Note: the PDK is modified. The flow below ran on IHP SG13G2 with a modified .lib file, in which the cells' delays, pin capacitances and power were randomly rescaled. The results are therefore not those of the original IHP SG13G2. The other PDK files (.lef, .gds, wire RC) are unchanged.

--- config.mk ---
export PLATFORM = ihp-sg13g2
export DESIGN_NAME = sar_target_finder
export DESIGN_NICKNAME = d
export VERILOG_FILES = /design/src/rtl/sar_target_finder.sv
export SDC_FILE = /design/constraint.sdc
export NUM_CORES = 1
export LEC_CHECK = 0
export BUFFER_PORTS_ARGS = -buffer_cell sg13g2_buf_2
export CAP_MARGIN = 20
export CELL_PAD_IN_SITES_DETAIL_PLACEMENT = 1
export CELL_PAD_IN_SITES_GLOBAL_PLACEMENT = 1
export CORE_UTILIZATION = 47
export CTS_CLUSTER_SIZE = 7
export DETAILED_ROUTE_END_ITERATION = 8
export GPL_ROUTABILITY_DRIVEN = 0
export LIB_FILES = /design/modified/sg13g2_stdcell_typ_1p20V_25C.lib
export PLACE_DENSITY = 0.95
export RECOVER_POWER = 50
export SLEW_MARGIN = 20
export SYNTH_ARGS = -nofsm -noshare
export SYNTH_HDL_FRONTEND = slang
export SYNTH_SLANG_ARGS = --single-unit
--- constraint.sdc ---
create_clock -name clk -period 1.3 [get_ports clk]
set_input_delay 0.065 -clock clk [delete_from_list [all_inputs] [get_ports clk]]
set_output_delay 0.065 -clock clk [all_outputs]
set_load 0.005 [all_outputs]
--- src/rtl/sar_target_finder.sv ---
// rtl/sar_target_finder.sv - successive-approximation search driving a magnitude comparator
// Probes MSB first from the comparator's eq/ne/gt/lt/ge/le flags to recover its in2 operand.
module sar_target_finder #(
  parameter int WIDTH = 4
) (
  input  logic                         clk,
  input  logic                         rst_n,
  input  logic                         start,
  input  logic [5:0]                   flags_in,
  output logic [WIDTH-1:0]             probe,
  output logic                         busy,
  output logic                         done,
  output logic [WIDTH-1:0]             result,
  output logic                         error,
  output logic [$clog2(WIDTH+1)-1:0]   steps
);

  localparam int SW = $clog2(WIDTH+1);
  localparam int KW = $clog2(WIDTH);
  localparam logic [5:0] F_EQ = 6'b110001;
  localparam logic [5:0] F_LT = 6'b101010;
  localparam logic [5:0] F_GT = 6'b010110;

  typedef enum logic {IDLE, SEARCH} state_t;

  state_t           state;
  logic [WIDTH-1:0] acc;
  logic [KW-1:0]    k;
  logic [WIDTH-1:0] nxt_bit;
  logic             is_lt;
  logic             is_gt;
  logic             fin;

  assign is_lt   = (flags_in == F_LT);
  assign is_gt   = (flags_in == F_GT);
  assign nxt_bit = {{(WIDTH-1){1'b0}}, 1'b1} << (k - KW'(1));
  // Anything other than a mid-search LT/GT ends the search on this edge.
  assign fin     = (state == SEARCH) && !((is_lt || is_gt) && (k != '0));

  always_ff @(posedge clk) begin
    if (!rst_n) begin
      state  <= IDLE;
      probe  <= '0;
      busy   <= 1'b0;
      done   <= 1'b0;
      result <= '0;
      error  <= 1'b0;
      steps  <= '0;
      acc    <= '0;
      k      <= KW'(WIDTH-1);
    end else begin
      done <= 1'b0;
      case (state)
        IDLE: begin
          probe <= '0;
          busy  <= 1'b0;
          if (start) begin
            state <= SEARCH;
            acc   <= '0;
            error <= 1'b0;
            steps <= '0;
            k     <= KW'(WIDTH-1);
            probe <= {1'b1, {(WIDTH-1){1'b0}}};
            busy  <= 1'b1;
          end
        end
        SEARCH: begin
          steps <= steps + SW'(1);
          if (flags_in == F_EQ) begin
            result <= probe;
          end else if (is_lt && (k != '0)) begin
            acc   <= probe;
            k     <= k - KW'(1);
            probe <= probe | nxt_bit;
          end else if (is_gt && (k != '0)) begin
            k     <= k - KW'(1);
            probe <= acc | nxt_bit;
          end else if (is_gt) begin
            result <= acc;
          end else begin
            // Illegal vector, or LT on the last bit (target cannot exceed the final probe).
            error  <= 1'b1;
            result <= '0;
          end
        end
        default: state <= IDLE;
      endcase
      if (fin) begin
        state <= IDLE;
        done  <= 1'b1;
        busy  <= 1'b0;
        probe <= '0;
      end
    end
  end

endmodule

--- ihp-sg13g2_excerpts/config.mk ---
# Some lines of ihp-sg13g2/config.mk
# A value set with ?= is a default, which the design's own settings replace.
export DONT_USE_CELLS += \
sg13g2_lgcp_1 \
sg13g2_sighold \
sg13g2_slgcp_1 \
sg13g2_dfrbp_2
export MIN_ROUTING_LAYER    ?= Metal2
export MAX_ROUTING_LAYER    ?= Metal5
--- ihp-sg13g2_excerpts/tech.lef ---
# Some lines of ihp-sg13g2/lef/sg13g2_tech.lef
LAYER Metal2
  TYPE ROUTING ;
  DIRECTION VERTICAL ;
  PITCH 0.48 ;
  WIDTH 0.20 ;
END Metal2
LAYER Metal3
  TYPE ROUTING ;
  DIRECTION HORIZONTAL ;
  PITCH 0.42 ;
  WIDTH 0.20 ;
END Metal3
LAYER Metal4
  TYPE ROUTING ;
  DIRECTION VERTICAL ;
  PITCH 0.48 ;
  WIDTH 0.20 ;
END Metal4
LAYER Metal5
  TYPE ROUTING ;
  DIRECTION HORIZONTAL ;
  PITCH 0.42 ;
  WIDTH 0.20 ;
END Metal5
# Some lines of ihp-sg13g2/lef/sg13g2_stdcell.lef
SITE CoreSite
  CLASS CORE ;
  SIZE 0.48 BY 3.78 ;
END CoreSite
--- ihp-sg13g2_excerpts/setRC.tcl ---
# Some lines of ihp-sg13g2/setRC.tcl
# Resistance in kohm and capacitance in pF, per um of wire. Final timing uses extracted values instead.
set_layer_rc -layer Metal2 -resistance 2.53519E-03 -capacitance 1.69121E-04
set_layer_rc -layer Metal3 -resistance 1.54329E-03 -capacitance 1.82832E-04
set_layer_rc -layer Metal4 -resistance 6.31424E-04 -capacitance 1.66454E-04
set_layer_rc -layer Metal5 -resistance 6.84051E-04 -capacitance 8.57431E-05
set_wire_rc -signal -resistance 2.07259E-03 -capacitance 1.73072E-04
set_wire_rc -clock -resistance 2.48603E-03 -capacitance 1.44812E-04
--- ihp-sg13g2_excerpts/modified/cells.lib ---
/* modified .lib (not the original values) */
/* Excerpt of the modified library that the flow read. It holds, for a selection of cell families,
   the type with the most total area after synthesis of the first run. It also covers part of the
   worst setup path after layout of the first run. Some of that path's arcs have their delay table,
   with only the index points near the path's slews and loads. Where several tables fit an arc's
   edges, the slowest sets its delay; tables that set no delay on this path are left out. The other
   tables are samples, cut to their first index points. Other cells, attributes and tables are
   omitted. */
/* /design/modified/sg13g2_stdcell_typ_1p20V_25C.lib (modified) */
library (sg13g2_stdcell_typ_1p20V_25C) {
  delay_model : table_lookup;
  capacitive_load_unit (1,pf);
  leakage_power_unit : "1pW";
  time_unit : "1ns";
  voltage_unit : "1V";
  input_threshold_pct_fall : 50;
  input_threshold_pct_rise : 50;
  nom_voltage : 1.2;
  output_threshold_pct_fall : 50;
  output_threshold_pct_rise : 50;
  slew_lower_threshold_pct_fall : 20;
  slew_lower_threshold_pct_rise : 20;
  slew_upper_threshold_pct_fall : 80;
  slew_upper_threshold_pct_rise : 80;
  power_lut_template (POWER_7x7ds1) {
    variable_1 : input_transition_time;
    variable_2 : total_output_net_capacitance;
  }
  lu_table_template (TIMING_DELAY_7x7ds1) {
    variable_1 : input_net_transition;
    variable_2 : total_output_net_capacitance;
  }
  power_lut_template (passive_POWER_7x1ds1) {
    variable_1 : input_transition_time;
  }
  cell (sg13g2_a21oi_1) {
    area : 9.072;
    cell_leakage_power : 64.1071;
    pin (Y) {
      direction : "output";
      function : "!((A1*A2)+B1)";
      max_capacitance : 0.3;
      timing () {
        related_pin : "A1";
        timing_sense : negative_unate;
        timing_type : combinational;
        cell_rise (TIMING_DELAY_7x7ds1) {
          index_1 ("0.0186, 0.0966");
          index_2 ("0.001, 0.0234, 0.039");
          values ( \
            "0.0361209, 0.137601, 0.206927", \
            "0.0559388, 0.162595, 0.232247" \
          );
        }
      }
      internal_power () {
        related_pin : "B1";
        rise_power (POWER_7x7ds1) {
          index_1 ("0.0186, 0.0966");
          index_2 ("0.001, 0.0234");
          values ( \
            "0.00180792, 0.00216864", \
            "0.00176, 0.00196801" \
          );
        }
      }
    }
    pin (A1) {
      direction : "input";
      capacitance : 0.00289336;
    }
    pin (A2) {
      direction : "input";
      capacitance : 0.00292751;
    }
    pin (B1) {
      direction : "input";
      capacitance : 0.00276316;
    }
  }
  cell (sg13g2_and2_1) {
    area : 9.072;
    cell_leakage_power : 71.5572;
    pin (X) {
      direction : "output";
      function : "(A*B)";
      max_capacitance : 0.3;
      timing () {
        related_pin : "A";
        timing_sense : positive_unate;
        timing_type : combinational;
        cell_rise (TIMING_DELAY_7x7ds1) {
          index_1 ("0.0186, 0.0966, 0.174");
          index_2 ("0.001, 0.0234, 0.039");
          values ( \
            "0.0629826, 0.128328, 0.169846", \
            "0.0935628, 0.159833, 0.201278", \
            "0.11363, 0.180685, 0.222346" \
          );
        }
      }
    }
    pin (A) {
      direction : "input";
      capacitance : 0.0020849;
    }
    pin (B) {
      direction : "input";
      capacitance : 0.00207962;
    }
  }
  cell (sg13g2_buf_1) {
    area : 7.2576;
    cell_leakage_power : 58.468;
    pin (X) {
      direction : "output";
      function : "A";
      max_capacitance : 0.3;
      timing () {
        related_pin : "A";
        timing_sense : positive_unate;
        timing_type : combinational;
        cell_rise (TIMING_DELAY_7x7ds1) {
          index_1 ("0.0186, 0.0966, 0.174");
          index_2 ("0.001, 0.0234");
          values ( \
            "0.0397607, 0.092252", \
            "0.0663794, 0.119382", \
            "0.0830304, 0.136623" \
          );
        }
      }
    }
    pin (A) {
      direction : "input";
      capacitance : 0.00210495;
    }
  }
  cell (sg13g2_dfrbpq_1) {
    area : 48.9888;
    cell_leakage_power : 285.889;
    pin (Q) {
      direction : "output";
      function : "IQ";
      max_capacitance : 0.3;
      timing () {
        related_pin : "CLK";
        timing_sense : non_unate;
        timing_type : rising_edge;
        cell_rise (TIMING_DELAY_7x7ds1) {
          index_1 ("0.0186, 0.0966, 0.174");
          index_2 ("0.0234, 0.039");
          values ( \
            "0.17946, 0.214546", \
            "0.210359, 0.245539", \
            "0.231053, 0.266224" \
          );
        }
      }
    }
    pin (CLK) {
      direction : "input";
      capacitance : 0.00304665;
      internal_power () {
        rise_power (passive_POWER_7x1ds1) {
          index_1 ("0.0186, 0.0966");
          values ( \
            "0.0123724, 0.0119398" \
          );
        }
      }
    }
    pin (D) {
      direction : "input";
      capacitance : 0.00156158;
    }
    pin (RESET_B) {
      direction : "input";
      capacitance : 0.00559533;
    }
    ff (IQ,IQN) {
      clear : "RESET_B'";
      clocked_on : "CLK";
      next_state : "D";
    }
  }
  cell (sg13g2_inv_1) {
    area : 5.4432;
    cell_leakage_power : 30.2415;
    pin (Y) {
      direction : "output";
      function : "!(A)";
      max_capacitance : 0.3;
      timing () {
        related_pin : "A";
        timing_sense : negative_unate;
        timing_type : combinational;
        cell_rise (TIMING_DELAY_7x7ds1) {
          index_1 ("0.0186, 0.0966");
          index_2 ("0.001, 0.0234");
          values ( \
            "0.0220042, 0.0908397", \
            "0.0426217, 0.136296" \
          );
        }
      }
    }
    pin (A) {
      direction : "input";
      capacitance : 0.00332624;
    }
  }
  cell (sg13g2_mux2_1) {
    area : 18.144;
    cell_leakage_power : 174.901;
    pin (X) {
      direction : "output";
      function : "(!S*A0)+(S*A1)";
      max_capacitance : 0.3;
    }
    pin (A0) {
      direction : "input";
      capacitance : 0.00214102;
    }
    pin (A1) {
      direction : "input";
      capacitance : 0.00222115;
    }
    pin (S) {
      direction : "input";
      capacitance : 0.00388874;
    }
  }
  cell (sg13g2_mux2_2) {
    area : 19.9584;
    pin (X) {
      direction : "output";
      function : "(!S*A0)+(S*A1)";
      max_capacitance : 0.6;
      timing () {
        related_pin : "S";
        timing_sense : negative_unate;
        timing_type : combinational;
        when : "(A0 * !A1)";
        cell_fall (TIMING_DELAY_7x7ds1) {
          index_1 ("0.174, 0.3294, 0.6408");
          index_2 ("0.001, 0.0468");
          values ( \
            "0.169553, 0.231688", \
            "0.19376, 0.25586", \
            "0.229092, 0.291075" \
          );
        }
      }
    }
    pin (A0) {
      direction : "input";
      capacitance : 0.0021345;
    }
    pin (A1) {
      direction : "input";
      capacitance : 0.00221396;
    }
    pin (S) {
      direction : "input";
      capacitance : 0.00388248;
    }
  }
  cell (sg13g2_nand2_2) {
    area : 10.8864;
    pin (Y) {
      direction : "output";
      function : "!(A*B)";
      max_capacitance : 0.6;
      timing () {
        related_pin : "A";
        timing_sense : negative_unate;
        timing_type : combinational;
        cell_fall (TIMING_DELAY_7x7ds1) {
          index_1 ("0.0186, 0.0966");
          index_2 ("0.001, 0.0468");
          values ( \
            "0.0258159, 0.119493", \
            "0.0452577, 0.157993" \
          );
        }
      }
    }
    pin (A) {
      direction : "input";
      capacitance : 0.0058712;
    }
    pin (B) {
      direction : "input";
      capacitance : 0.00599879;
    }
  }
  cell (sg13g2_nand4_1) {
    area : 10.8864;
    cell_leakage_power : 76.9203;
    pin (Y) {
      direction : "output";
      function : "!(A*B*C*D)";
      max_capacitance : 0.3;
      internal_power () {
        related_pin : "D";
        rise_power (POWER_7x7ds1) {
          index_1 ("0.0186, 0.0966");
          index_2 ("0.001, 0.0234, 0.039");
          values ( \
            "0.00276899, 0.00272451, 0.00272134", \
            "0.0025291, 0.00262581, 0.00256531" \
          );
        }
      }
    }
    pin (A) {
      direction : "input";
      capacitance : 0.00301458;
    }
    pin (B) {
      direction : "input";
      capacitance : 0.00316086;
    }
    pin (C) {
      direction : "input";
      capacitance : 0.00318052;
    }
    pin (D) {
      direction : "input";
      capacitance : 0.00314931;
    }
  }
  cell (sg13g2_nor2_1) {
    area : 7.2576;
    cell_leakage_power : 32.3402;
    pin (Y) {
      direction : "output";
      function : "!(A+B)";
      max_capacitance : 0.3;
      timing () {
        related_pin : "A";
        timing_sense : negative_unate;
        timing_type : combinational;
        cell_rise (TIMING_DELAY_7x7ds1) {
          index_1 ("0.0186, 0.0966");
          index_2 ("0.001, 0.0234, 0.039");
          values ( \
            "0.0373336, 0.153896, 0.233799", \
            "0.0583934, 0.181596, 0.261768" \
          );
        }
      }
    }
    pin (A) {
      direction : "input";
      capacitance : 0.00252376;
    }
    pin (B) {
      direction : "input";
      capacitance : 0.00242282;
    }
  }
  cell (sg13g2_o21ai_1) {
    area : 9.072;
    cell_leakage_power : 101.312;
    pin (Y) {
      direction : "output";
      function : "!((A1+A2)*B1)";
      max_capacitance : 0.3;
      timing () {
        related_pin : "A1";
        timing_sense : negative_unate;
        timing_type : combinational;
        cell_rise (TIMING_DELAY_7x7ds1) {
          index_1 ("0.0186, 0.0966");
          index_2 ("0.001, 0.0234, 0.039");
          values ( \
            "0.0715204, 0.239281, 0.354153", \
            "0.102023, 0.273954, 0.389129" \
          );
        }
      }
    }
    pin (A1) {
      direction : "input";
      capacitance : 0.00306811;
    }
    pin (A2) {
      direction : "input";
      capacitance : 0.00303995;
    }
    pin (B1) {
      direction : "input";
      capacitance : 0.00292076;
    }
  }
  cell (sg13g2_or2_1) {
    area : 9.072;
    pin (X) {
      direction : "output";
      function : "(A+B)";
      max_capacitance : 0.3;
      timing () {
        related_pin : "A";
        timing_sense : positive_unate;
        timing_type : combinational;
        cell_rise (TIMING_DELAY_7x7ds1) {
          index_1 ("0.0966, 0.174");
          index_2 ("0.001, 0.0234, 0.039");
          values ( \
            "0.101948, 0.174431, 0.22183", \
            "0.128072, 0.201502, 0.248857" \
          );
        }
      }
    }
    pin (A) {
      direction : "input";
      capacitance : 0.001975;
    }
    pin (B) {
      direction : "input";
      capacitance : 0.0018377;
    }
  }
  cell (sg13g2_or2_2) {
    area : 10.8864;
    cell_leakage_power : 80.6971;
    pin (X) {
      direction : "output";
      function : "(A+B)";
      max_capacitance : 0.6;
    }
    pin (A) {
      direction : "input";
      capacitance : 0.00196487;
    }
    pin (B) {
      direction : "input";
      capacitance : 0.0018269;
    }
  }
  cell (sg13g2_tiehi) {
    area : 7.2576;
    cell_leakage_power : 25.5491;
    pin (L_HI) {
      direction : "output";
      function : "1";
    }
  }
  cell (sg13g2_xnor2_1) {
    area : 14.5152;
    cell_leakage_power : 148.023;
    pin (Y) {
      direction : "output";
      function : "!(A^B)";
      max_capacitance : 0.3;
      timing () {
        related_pin : "A";
        timing_sense : non_unate;
        timing_type : combinational;
        cell_rise (TIMING_DELAY_7x7ds1) {
          index_1 ("0.0186, 0.0966");
          index_2 ("0.001, 0.0234, 0.039");
          values ( \
            "0.0609236, 0.208785, 0.309509", \
            "0.0917703, 0.244813, 0.345944" \
          );
        }
      }
    }
    pin (A) {
      direction : "input";
      capacitance : 0.004385;
    }
    pin (B) {
      direction : "input";
      capacitance : 0.00396888;
    }
  }
}
Results with the modified .lib:
Yosys cells after proc, flatten, opt, wreduce, memory -nomap -nowiden

Index checks and enable logic that the tools add are counted.

Reduce and logical (&&, ||, !) cells: 13
Bitwise logic cells: 4
Multiplexer cells: 29
Add/subtract/negate cells: 2
Eq/ne operators: 12
Shift-type cells: 1

Operators by type and width:

| operator                                              | count |
|---|---|
| 2-to-1 mux 4 bit                                      | 11 |
| one-hot mux 4 bit (2 select lines)                    | 2 |
| inequality test 2 bit, second input constant          | 7 |
| equality test 6 bit, second input constant            | 2 |
| AND reduction 3 bit                                   | 3 |
| 2-to-1 mux 1 bit                                      | 8 |
| 2-to-1 mux 2 bit                                      | 4 |
| bitwise OR 4 bit                                      | 2 |
| equality test 6 x 5 -> 1 bit, second input constant   | 1 |
| one-hot mux 3 bit (2 select lines)                    | 1 |
| AND reduction 5 bit                                   | 1 |
| logical AND 1 bit                                     | 4 |
| one-hot mux 2 bit (2 select lines)                    | 1 |
| << shifter 1 x 2 -> 4 bit, first input constant       | 1 |
| adder 3 x 1 -> 3 bit, second input constant           | 1 |
| 2-to-1 mux 3 bit                                      | 1 |
| inequality test 3 x 1 -> 1 bit, second input constant | 1 |
| inequality test 2 x 1 -> 1 bit, second input constant | 1 |
| NOT 1 bit                                             | 2 |
| one-hot mux 1 bit (2 select lines)                    | 1 |
| AND reduction 2 bit                                   | 1 |
| nonzero test 2 bit                                    | 1 |
| OR reduction 2 bit                                    | 1 |
| subtractor 2 x 1 -> 2 bit, second input constant      | 1 |
| other kinds (2)                                       | 2 |

Word-level logic and storage cells: 70
Register bits after elaboration: 21
Input bits: 9
Output and inout bits: 14

Depth between registers and ports, before layout

Gate-level depths: netlist of the first run.

Depth in word-level cells: 7
Depth in mapped cells: 5
Depth with buffers taken out: 4

Worst setup path before layout of the first run

OpenSTA, ideal clock, no wires.

Path type: reg-to-reg
Start point: reg k[0]
End point: reg result[0]
Data arrival time: 767 ps
Library setup time: 98 ps
Setup slack: 436 ps
Data required time: 1202 ps
Period minus slack after synthesis: 864 ps
Cell stages (with the launch flop): 5
Buffers on the path: 0
Cells stage by stage: dfrbpq_1 or2_1 nand2_2 o21ai_1 mux2_2

Cells in the longest elaborated chain, start to end: 4
Elaborated cells between the ends (all ways): 6
Classes of those cells: eq/ne: 2; reduce/logical: 4

Ends and longest elaborated chain:

| what                                 | line   | source |
|---|---|---|
| start, declared                      | 28     | `logic [KW-1:0] k;` |
| start signal, assigned               | 50     | `k <= KW'(WIDTH-1);` |
| start signal, assigned               | 62     | `k <= KW'(WIDTH-1);` |
| start signal, assigned               | 73     | `k <= k - KW'(1);` |
| nonzero test 2 bit (*)               | 71, 75 |  |
| logical AND 1 bit (on tied branches) | 75, 71 |  |
| inequality test 2 bit (no line)      | --     |  |
| AND reduction 3 bit (no line) (*)    | --     |  |
| end signal, assigned                 | 70     | `result <= probe;` |
| end, declared                        | 13     | `output logic [WIDTH-1:0] result,` |

Mark *: on every way between the ends. The rest lies on a longest branch, timed or not.
A chain may end at the register's enable or synchronous reset.

Final worst setup path of the first run

Start point: reg k[0]
End point: reg result[2]

The elaborated chain is that of the path after synthesis.

The excerpt's cells in the synthesized netlist of the first run

Cells by type:

| cell                          | count | total area (um^2) |
|---|---|---|
| dfrbpq_1                      | 21    | 1028.8 |
| nand4_1                       | 10    | 108.9 |
| a21oi_1                       | 10    | 90.7 |
| mux2_1                        | 5     | 90.7 |
| mux2_2                        | 4     | 79.8 |
| nor2_1                        | 7     | 50.8 |
| inv_1                         | 9     | 49.0 |
| o21ai_1                       | 5     | 45.4 |
| buf_1                         | 6     | 43.5 |
| and2_1                        | 4     | 36.3 |
| xnor2_1                       | 1     | 14.5 |
| nand2_2                       | 1     | 10.9 |
| or2_2                         | 1     | 10.9 |
| or2_1                         | 1     | 9.1 |
| tiehi                         | 1     | 7.3 |
| types not in the excerpt (12) | 41    | 417.2 |
| total                         | 127   | 2093.7 |

Cell delays on the worst setup path of the routed design of the first run

Extracted parasitics: loads include the wires, and delays are computed at the effective capacitance, not at the whole load.

Path type: reg-to-reg
Clock arrival at the launching flip-flop: 0.1545 ns

Arcs:

| cell     | pins     | edge in and out | input wire delay (ns) | slew at the input (ns) | fanout | load (pF) | cell delay (ns) |
|---|---|---|---|---|---|---|---|
| dfrbpq_1 | CLK to Q | rise to rise    | 0.0000                | 0.0568                 | 8      | 0.0299    | 0.2092 |
| or2_1    | A to X   | rise to rise    | 0.0002                | 0.1027                 | 4      | 0.0185    | 0.1607 |
| nand2_2  | A to Y   | rise to fall    | 0.0002                | 0.0912                 | 3      | 0.0097    | 0.0650 |
| o21ai_1  | A1 to Y  | fall to rise    | 0.0000                | 0.0506                 | 6      | 0.0285    | 0.2907 |
| mux2_2   | S to X   | rise to fall    | 0.0003                | 0.3254                 | 1      | 0.0050    | 0.1985 |

Data arrival time: 1.0794 ns
Data required time: 1.3610 ns
Setup slack: 0.2816 ns

Results with the modified .lib:
==> results of run 1 <==
## cell type report
| class | instances | area share |
|---|---|---|
| sequential | 21 | 0.413 |
| multi-input combinational | 90 | 0.388 |
| timing repair buffer | 30 | 0.0933 |
| tie | 21 | 0.0612 |
| inverter | 9 | 0.0197 |
| clock buffer | 5 | 0.0182 |
| clock inverter | 3 | 0.00656 |
## registers in the layout (all words and copies together) (netlist names)
name    flops
busy        1
state       1
done        1
error       1
steps       3
probe       4
acc         4
result      4
k           2
## metal layers
metal / vias up / GRT usage
Metal3: 24 / 0.0911
Metal1: 553 / -
Metal2: 485 / 0.177
Metal5: - / 0
Metal4: 2 / 0.000470
## power by group through the flow
| stage | Sequential [mW] | Clock, mW | Combinational, mW |
|---|---|---|---|
| global placement | 1.01 | 0 | 0.0846 |
| global route | 0.991 | 0.254 | 0.101 |
| finish | 0.992 | 0.219 | 0.0886 |
| CTS | 0.992 | 0.228 | 0.0891 |
| floorplan | 1.00 | 0 | 0.0555 |
| detailed placement | 1.01 | 0 | 0.0886 |
## placed cells by master, fill, tap and decap left out, types with 2 or more instances in the layout
cell,netlist,final
buf_1,6,22
dfrbpq_1,21,21
tiehi,1,21
buf_2,0,13
inv_1,9,12
nand2_1,12,12
nand4_1,10,10
a21oi_1,10,10
nor2_1,7,7
nand3_1,7,7
a221oi_1,6,6
mux2_1,5,5
o21ai_1,5,5
and2_1,4,4
mux2_2,4,4
a22oi_1,3,3
nor2b_2,3,3
nor2b_1,3,3
nor3_1,2,2
## critical path, cell delays in order (launching register included)
cell and delay (ps):
dfrbpq_1 210, or2_1 160, nand2_2 70, o21ai_1 290, mux2_2 200
## path summary, 6_finish.rpt
kind	start	end	slack, ps	depth (start not counted)
max	k[0]$_SDFFE_PN1P_	result[2]$_SDFFE_PN0P_	280	4
max reg2reg	k[0]$_SDFFE_PN1P_	result[2]$_SDFFE_PN0P_	280	4
min	start	busy$_SDFFE_PP0N_	80	3
min reg2reg	busy$_SDFFE_PP0N_	busy$_SDFFE_PP0N_	250	2
## stage by stage
step                      power [mW]  hold WS [ps]  setup WS, ps
after floorplan                 1.06           164           436
after global placement          1.09           230           366
after detailed placement        1.10           241           293
after CTS                       1.31          71.8           289
after global routing            1.35          82.1           167
final                           1.30          78.5           282
## logic make-up (layout without fill, tap and decap cells)
family | count (synthesis) | count (layout) | synth area share
AND/OR/NAND/NOR | 54 | 54 | 0.237
AO/OA/AOI/OAI | 25 | 25 | 0.128
flip-flops | 21 | 21 | 0.491
buffers and inverters | 15 | 47 | 0.0442
multiplexers | 9 | 9 | 0.0815
XOR/XNOR | 2 | 2 | 0.0139
other | 1 | 21 | 0.00347
==> impl_results.md, run 1 <==
* Outcome: finished clean
* Synth Register Bits at 21
* Worst EP arrival at 1080 ps
* Sequential share of the synthesized area at 0.491
* TritonCTS Buffers at 5
* Power Dens Cells at 522 mW/mm^2
* Top_reg_cell synth: dfrbpq_1
* FP Rows at 17
* Final setup vio count at 0
* DIE HEIGHT at 102 um
* Switching share of power at 0.169
* Final period util at 0.783
* Top layer in use: Metal5
* Worst-path maximum fanout at 8
* Clock group share of total power at 0.168
* Die X at 102 um
* Metal2 WL at 2450 um
* Unrepaired setup endpoints after global routing: false
* Max Slew Vio Count at 0
* Port Buffers at 22
* First-pass GRT wire length at 7280 um
* Rel. slew slack at 0.870
* Fin. Hold Viols at 0
* Hold buffer count at cts at 0
* Synth top cells by count: dfrbpq_1, nand2_1, a21oi_1, nand4_1, inv_1
* Worst slew pin tran at 325 ps
* Clock root cell: buf_2
* Sum Neg Setup Slack at 0 ps
* H-tree Lvls at 2
* Metal4 WL at 134 um
* DRT antenna net count at 0
* Yosys cell types at 27
* Worst Setup Start Kind: flop
* Storage element area at 0.00103 mm^2
* Final wirelength at 4330 um
* Finished Core Util at 0.585
* Cells taking the most area after synthesis: dfrbpq_1, nand4_1, a21oi_1, mux2_1, a221oi_1
* CTS tree: done
* Worst path required time at 1360 ps
* Highest Clock Rate at 0.982 GHz
* Drt drc at 0
* Clock Pin Slew Worst Setup and Hold Paths at 60 ps
* Largest net degree at the start of global routing at 9
* I/O pins at 23
* Post_cts resized at 0
* Syn Area/Cell at 16.5 um^2
* Tap Cells at 0
* Clock tree buffer depth at 2
* WL/cell at 24.2 um
* Gr ovfl total at 0
* Combinational share of power at 0.068
* Clk Latency, worst-skew pair at 150 ps
* Combined area of the multi-input logic cells at 965 um^2
* Cells after DPL at 171
* CP Class: flop to flop
* Fill count at 315
* Top-count cell post-synth: dfrbpq_1
* Switching component of the power at 0.220 mW
* Clock Sinks at 21
* Global Route Usage Sum at 0.0641
* Via count at 1064
* Pleak at 46.9 nW
* Initial antenna violation count at 0
* Worst hold path type: input pin to flop
* Maximum vdd drop at 3740 uV
* Yosys warning total at 1
* Vias in the first global route at 1151
* Synth Instances at 127
* Share of layout cells above drive strength 1 at 0.123
* Initial Util at 0.492
* Metal3 Wirelength at 1730 um
* DP HPWL at 3510 um
* Crit path capture type: flop
* Mapped Area at 0.00209 mm^2
* Die area at 0.0104 mm^2
* Sequential Power Share at 0.763
* NumNets Final at 187
* Max-fanout violation count at 0
* Post-Place Cell Area at 0.00245 mm^2
* First-pass DRT Iterations at 4
* Ant. Diodes at 0
* Routed vias/inst at 5.94
* Area of the core at 0.00426 mm^2
* Min cycle time layout at 1020 ps
* Design area at 0.00249 mm^2
* Post-Route Skew at 5.27 ps
* Cell taking the most area after synthesis: dfrbpq_1
* Syn-to-layout area delta at 18.9%
* Post-synth top area share at 0.491
* Int Power at 1.08 mW
* Total setup buffers inserted after CTS at 0
* Max_cap viols at 0
* DRT iter0 DRCs at 57
* Final Non-Filler Cells at 179
Power figures use the tool's default switching activity.
==> inputs of run 2 (changes only) <==
- CORE_UTILIZATION: 47 -> 39
- PLACE_DENSITY: 0.95 -> 0.85
- clock period: 1.3 -> 0.9 ns (I/O delays scaled with it)
Results with the modified .lib:
==> run 2 against run 1 <==
Fmax increased by 14%. Design area increased by 4.6%. Sequential share of layout area decreased by 1.7 points. Critical path depth unchanged. Clock skew decreased by 2.6 ps. Setup slack got worse by 280 ps.
==> impl_results.md, run 2 (synthesis results as in run 1) <==
* Outcome: finished clean (unchanged)
* Post-Route Skew at 2.71 ps (was 5.27 ps)
* Reg-to-reg endpoint: probe[3]$_SDFFE_PP0P_ (was result[2]$_SDFFE_PN0P_)
* Initial Util at 0.400 (was 0.492)
* Max-fanout violation count at 0 (unchanged)
* Worst EP arrival at 930 ps (was 1080 ps)
* WL/cell at 23.8 um (was 24.2 um)
* Max Slew Vio Count at 0 (unchanged)
* Commonest non-fill, non-tap cell in the layout: buf_1 (unchanged)
* Maximum vdd drop at 2530 uV (was 3740 uV)
* Post-Place Cell Area at 0.00252 mm^2 (was 0.00245 mm^2)
* Worst-path maximum fanout at 4 (was 8)
* Cells after DPL at 180 (was 171)
* Hold endpoint: busy$_SDFFE_PP0N_ (unchanged)
* Worst min-delay path startpoint: start (unchanged)
* Area of the core at 0.00524 mm^2 (was 0.00426 mm^2)
* DRT antenna net count at 0 (unchanged)
* DP HPWL at 3630 um (was 3510 um)
* Crit path capture type: flop (unchanged)
* Pwr Total at 1.97 mW (was 1.30 mW)
* Tap Cells at 0 (unchanged)
* Largest regs: acc (4), probe (4), result (4) (unchanged)
* Ant. Diodes at 0 (unchanged)
* DRT iter0 DRCs at 38 (was 57)
* Global Route Usage Sum at 0.0567 (was 0.0641)
* CP Launch Point: k[1]$_SDFFE_PN1P_ (was k[0]$_SDFFE_PN1P_)
* Clk Latency, worst-skew pair at 150 ps (about the same)
* Clock tree buffer depth at 2 (unchanged)
* Largest net degree at the start of global routing at 9 (unchanged)
* Hold Path Depth at 3 (unchanged)
* Highest Clock Rate at 1.12 GHz (was 0.982 GHz)
* Rel. slew slack at 0.918 (was 0.870)
* Worst flop-to-flop path startpoint: k[1]$_SDFFE_PN1P_ (was k[0]$_SDFFE_PN1P_)
* Gr ovfl total at 0 (unchanged)
* Most frequent cells in the layout: buf_1, tiehi, dfrbpq_1, inv_1, nand2_1 (was buf_1, dfrbpq_1, tiehi, buf_2)
* Vias in the first global route at 1152 (was 1151)
* CP Class: flop to flop (unchanged)
* Die area at 0.0117 mm^2 (was 0.0104 mm^2)
* Worst Reg-to-Reg Cells at 4 (unchanged)
* CTS tree: done (unchanged)
* Hold buffer count at cts at 0 (unchanged)
* Final wirelength at 4530 um (was 4330 um)
* Design area at 0.00260 mm^2 (was 0.00249 mm^2)
* Worst path required time at 930 ps (was 1360 ps)
* Worst hold path type: input pin to flop (unchanged)
* Post-route setup slack at 4.98 ps (was 282 ps)
* Routed vias/inst at 5.72 (was 5.94)
* Reg2Reg Setup Slack at 5 ps (was 280 ps)
* Worst Setup Start Kind: flop (unchanged)
* Clock root cell: buf_4 (was buf_2)
* DIE HEIGHT at 108 um (was 102 um)
* NumNets Final at 198 (was 187)
* Clock Pin Slew Worst Setup and Hold Paths at 40 ps (was 60 ps)
* First-pass DRT Iterations at 4 (unchanged)
* Initial antenna violation count at 0 (unchanged)
* Max_cap viols at 0 (unchanged)
* Share of layout cells above drive strength 1 at 0.137 (was 0.123)
* Worst slew pin tran at 206 ps (was 325 ps)
* H-tree Lvls at 2 (unchanged)
* Finished Core Util at 0.497 (was 0.585)
* Die X at 108 um (was 102 um)
* Power Dens Cells at 759 mW/mm^2 (was 522 mW/mm^2)
* Final period util at 0.994 (was 0.783)
* Fin. Hold Viols at 0 (unchanged)
* Worst path cell trace: or2_1 -> and4_2 -> mux2_1 -> a221oi_1 (was or2_1 -> nand2_2 -> o21ai_1 -> mux2_2)
* Port Buffers at 22 (unchanged)
* Via count at 1087 (was 1064)
* Worst path slowest cell: and4_2 (was o21ai_1)
* Pleak at 72.0 nW (was 46.9 nW)
* Worst path max stage delay at 210 ps (was 290 ps)
* Syn-to-layout area delta at 24.3% (was 18.9%)
* First-pass GRT wire length at 7440 um (was 7280 um)
* Pre-CTS WS at 22.8 ps (was 293 ps)
* Min cycle time layout at 895 ps (was 1020 ps)
* Final Non-Filler Cells at 190 (was 179)
* Final setup vio count at 0 (unchanged)
* Drt drc at 0 (unchanged)
* FP Rows at 19 (was 17)
* TritonCTS Buffers at 5 (unchanged)
* Clock Sinks at 21 (unchanged)
* I/O pins at 23 (unchanged)
-- run 2: changes by cell type in the layout (fill, tap and decap cells not counted), sizes merged --
cell / change
buf: +11
-- run 2: metal layers --
layer / global-route usage / part of all wire / wire, um / vias up
Metal5: 0 / 0 / 0 / -
Metal4: 0 / 0.015 / 69 / 0
Metal3: 0.0839 / 0.43 / 1960 / 12
Metal2: 0.152 / 0.55 / 2500 / 499
Metal1: - / - / - / 576
-- run 2: what timing repair did --
item	CTS	global route
endpoints found under the setup margin	0	9
setup buffers	0	2
gates resized for setup	0	3
-- run 2: worst max path at each step --
stage          depth (start not counted)                endpoint
6_report                               4   probe[3]$_SDFFE_PP0P_
3_3_place_gp                           6  result[0]$_SDFFE_PN0P_
4_1_cts                                4   probe[0]$_SDFFE_PP0P_
2_1_floorplan                          4  result[0]$_SDFFE_PN0P_
3_5_place_dp                           4   probe[1]$_SDFFE_PP0P_
5_1_grt                                4   probe[3]$_SDFFE_PP0P_
-- run 2: layout make-up --
cell class | instances | area (um^2)
Fill cell | 387 | 2640
Sequential cell | 21 | 1030
Multi-Input combinational cell | 90 | 967
Timing Repair Buffer | 41 | 316
Tie cell | 21 | 152
Clock buffer | 5 | 72.6
Inverter | 9 | 49.0
Clock inverter | 3 | 16.3
-- run 2: power breakdown --
part	switching, mW	internal [mW]
clock	0.227	0.169
combinational	0.0925	0.0469
sequential	0.0109	1.43
total	0.331	1.64
-- run 2: stage by stage --
| stage | hold WS [ps] | setup TNS, ps |
|---|---|---|
| 2_1_floorplan | 144 | 0 |
| 3_3_place_gp | 225 | 0 |
| 3_5_place_dp | 225 | 0 |
| 4_1_cts | 70.4 | 0 |
| 5_1_grt | 81.4 | -61.5 |
| 6_report | 71.2 | 0 |
-- run 2: critical path, delay by kind of cell, from the launching register on --
family | cells | cell delay (ps)
and+or+nand+nor | 2 | 350
DFF | 1 | 160
muxes | 1 | 140
AOI/OAI and AO/OA | 1 | 130
==> inputs of run 3 (changes only) <==
- CORE_UTILIZATION: 39 -> 47
- PLACE_DENSITY: 0.85 -> 0.95
- clock period: 0.9 -> 1.1 ns (I/O delays scaled with it)
Results with the modified .lib:
==> run 3 against run 2 <==
Utilization is 9.3 points higher. Flip-flop and latch count stayed put. Via count is 2.6% higher. Combinational power is 22% lower. Register-to-register slack better by 130 ps. Fmax is 7.3% lower. Sequential power is 19% lower. Design area is 3.5% lower. Sequential share of layout area is 1.4 points higher. Total power is 22% lower.
==> impl_results.md, run 3 (synthesis results as in run 1) <==
* Maximum vdd drop at 5270 uV (was 2530 uV)
* Worst Setup Start Kind: flop (unchanged)
* Initial antenna violation count at 0 (unchanged)
* Final period util at 0.878 (was 0.994)
* Die area at 0.0104 mm^2 (was 0.0117 mm^2)
* Sum Neg Setup Slack at 0 ps (unchanged)
* Post_cts resized at 0 (unchanged)
* Power Dens Cells at 613 mW/mm^2 (was 759 mW/mm^2)
* CTS tree: done (unchanged)
* Fill count at 313 (was 387)
* Largest regs: acc (4), probe (4), result (4) (unchanged)
* Pre-CTS WS at 127 ps (was 22.8 ps)
* Post-Route Skew at 3.90 ps (was 2.71 ps)
* Drt drc at 0 (unchanged)
* Final setup vio count at 0 (unchanged)
* Hold buffer count at cts at 0 (unchanged)
* Port Buffers at 22 (unchanged)
* Routed vias/inst at 6.13 (was 5.72)
* Worst slew pin tran at 285 ps (was 206 ps)
* Worst-path maximum fanout at 8 (was 4)
* Clock tree buffer depth at 2 (unchanged)
* Die X at 102 um (was 108 um)
* Vias in the first global route at 1147 (was 1152)
* Commonest non-fill, non-tap cell in the layout: buf_1 (unchanged)
* Max_cap viols at 0 (unchanged)
* Gr ovfl total at 0 (unchanged)
* Min cycle time layout at 966 ps (was 895 ps)
* Post-route setup slack at 134 ps (was 4.98 ps)
* Share of layout cells above drive strength 1 at 0.126 (was 0.137)
* Clock root cell: buf_2 (was buf_4)
* First-pass DRT Iterations at 4 (unchanged)
* FP Rows at 17 (was 19)
* Pleak at 45.9 nW (was 72.0 nW)
* Rel. slew slack at 0.886 (was 0.918)
* Clock Pin Slew Worst Setup and Hold Paths at 60 ps (was 40 ps)
* Unrepaired setup endpoints after global routing: false
* Final wirelength at 4590 um (was 4530 um)
* Max-fanout violation count at 0 (unchanged)
* Area of the core at 0.00426 mm^2 (was 0.00524 mm^2)
* Fin. Hold Viols at 0 (unchanged)
* Ant. Diodes at 0 (unchanged)
* H-tree Lvls at 2 (unchanged)
* WL/cell at 25.2 um (was 23.8 um)
* Via count at 1115 (was 1087)
* DRT iter0 DRCs at 160 (was 38)
* I/O pins at 23 (unchanged)
* TritonCTS Buffers at 5 (unchanged)
* Initial Util at 0.492 (was 0.400)
* Tap Cells at 0 (unchanged)
* NumNets Final at 190 (was 198)
* Worst path required time at 1150 ps (was 930 ps)
* Worst hold path type: input pin to flop (unchanged)
* Outcome: finished clean (unchanged)
* Global Route Usage Sum at 0.0653 (was 0.0567)
* DRT antenna net count at 0 (unchanged)
* DP HPWL at 3510 um (was 3630 um)
* Worst EP arrival at 1010 ps (was 930 ps)
* Crit path capture type: flop (unchanged)
* Worst flop-to-flop path startpoint: k[0]$_SDFFE_PN1P_ (was k[1]$_SDFFE_PN1P_)
* Largest net degree at the start of global routing at 9 (unchanged)
* Syn-to-layout area delta at 20.0% (was 24.3%)
* Clk Latency, worst-skew pair at 160 ps (was 150 ps)
* Worst min-delay path startpoint: rst_n (was start)
* First-pass GRT wire length at 7480 um (was 7440 um)
* CP Class: flop to flop (unchanged)
* Clock Sinks at 21 (unchanged)
* Most frequent cells in the layout: buf_1, dfrbpq_1, tiehi, buf_2 (was buf_1, tiehi, dfrbpq_1, inv_1, nand2_1)
* Max Slew Vio Count at 0 (unchanged)
* DIE HEIGHT at 102 um (was 108 um)
* CP Launch Point: k[0]$_SDFFE_PN1P_ (was k[1]$_SDFFE_PN1P_)
* Highest Clock Rate at 1.04 GHz (was 1.12 GHz)
## run 3: layout make-up
cell class | instances | area [um^2] | share of cell area
flip-flops and latches | 21 | 1030 | 0.409
multi-input cells | 90 | 965 | 0.384
repair buffers | 33 | 256 | 0.102
tie cells | 21 | 152 | 0.0606
inverters | 9 | 49.0 | 0.0195
clock buffers | 5 | 45.4 | 0.0181
clock inverters | 3 | 16.3 | 0.00650
## run 3: worst paths after layout
kind                                              end  slack [ps]  cells past startpoint
worst min register to register      busy$_SDFFE_PP0N_         260                      2
worst max-delay path            probe[3]$_SDFFE_PP0P_         130                      4
worst min-delay path                 state$_SDFF_PP0_          70                      2
worst max register to register  probe[3]$_SDFFE_PP0P_         130                      4
## run 3: critical path, stage by stage, from the launching register on
cell and delay [ps]:
dfrbpq_1 210, or2_1 170, and4_1 210, mux2_1 140, a221oi_1 120
## run 3: power by group
group          switching (mW)  internal (mW)
sequential             0.0101           1.16
clock                   0.181         0.0796
combinational          0.0735         0.0350
## run 3: repair_timing
action | CTS | global route
hold endpoints to repair | 0 | 0
setup endpoints to repair | 0 | 1
setup buffers | 0 | 2
## run 3: per-layer routing
| metal | up-vias | wire (um) | track usage |
|---|---|---|---|
| Metal2 | 509 | 2470 | 0.186 |
| Metal1 | 560 | - | - |
| Metal5 | - | 12 | 0 |
| Metal3 | 44 | 1810 | 0.0887 |
| Metal4 | 2 | 297 | 0 |
## run 3: stage by stage
step           std cells  instance area (um^2)  hold slack (ps)  total power, mW   util
4_1_cts              180                  2520             66.6             1.55  0.592
3_5_place_dp         172                  2460              236             1.30  0.578
3_3_place_gp         172                  2460              233             1.29  0.578
6_report             182                  2510             72.1             1.54  0.590
5_1_grt              182                  2510             63.0             1.60  0.590
2_1_floorplan        147                  2240              154             1.25      -
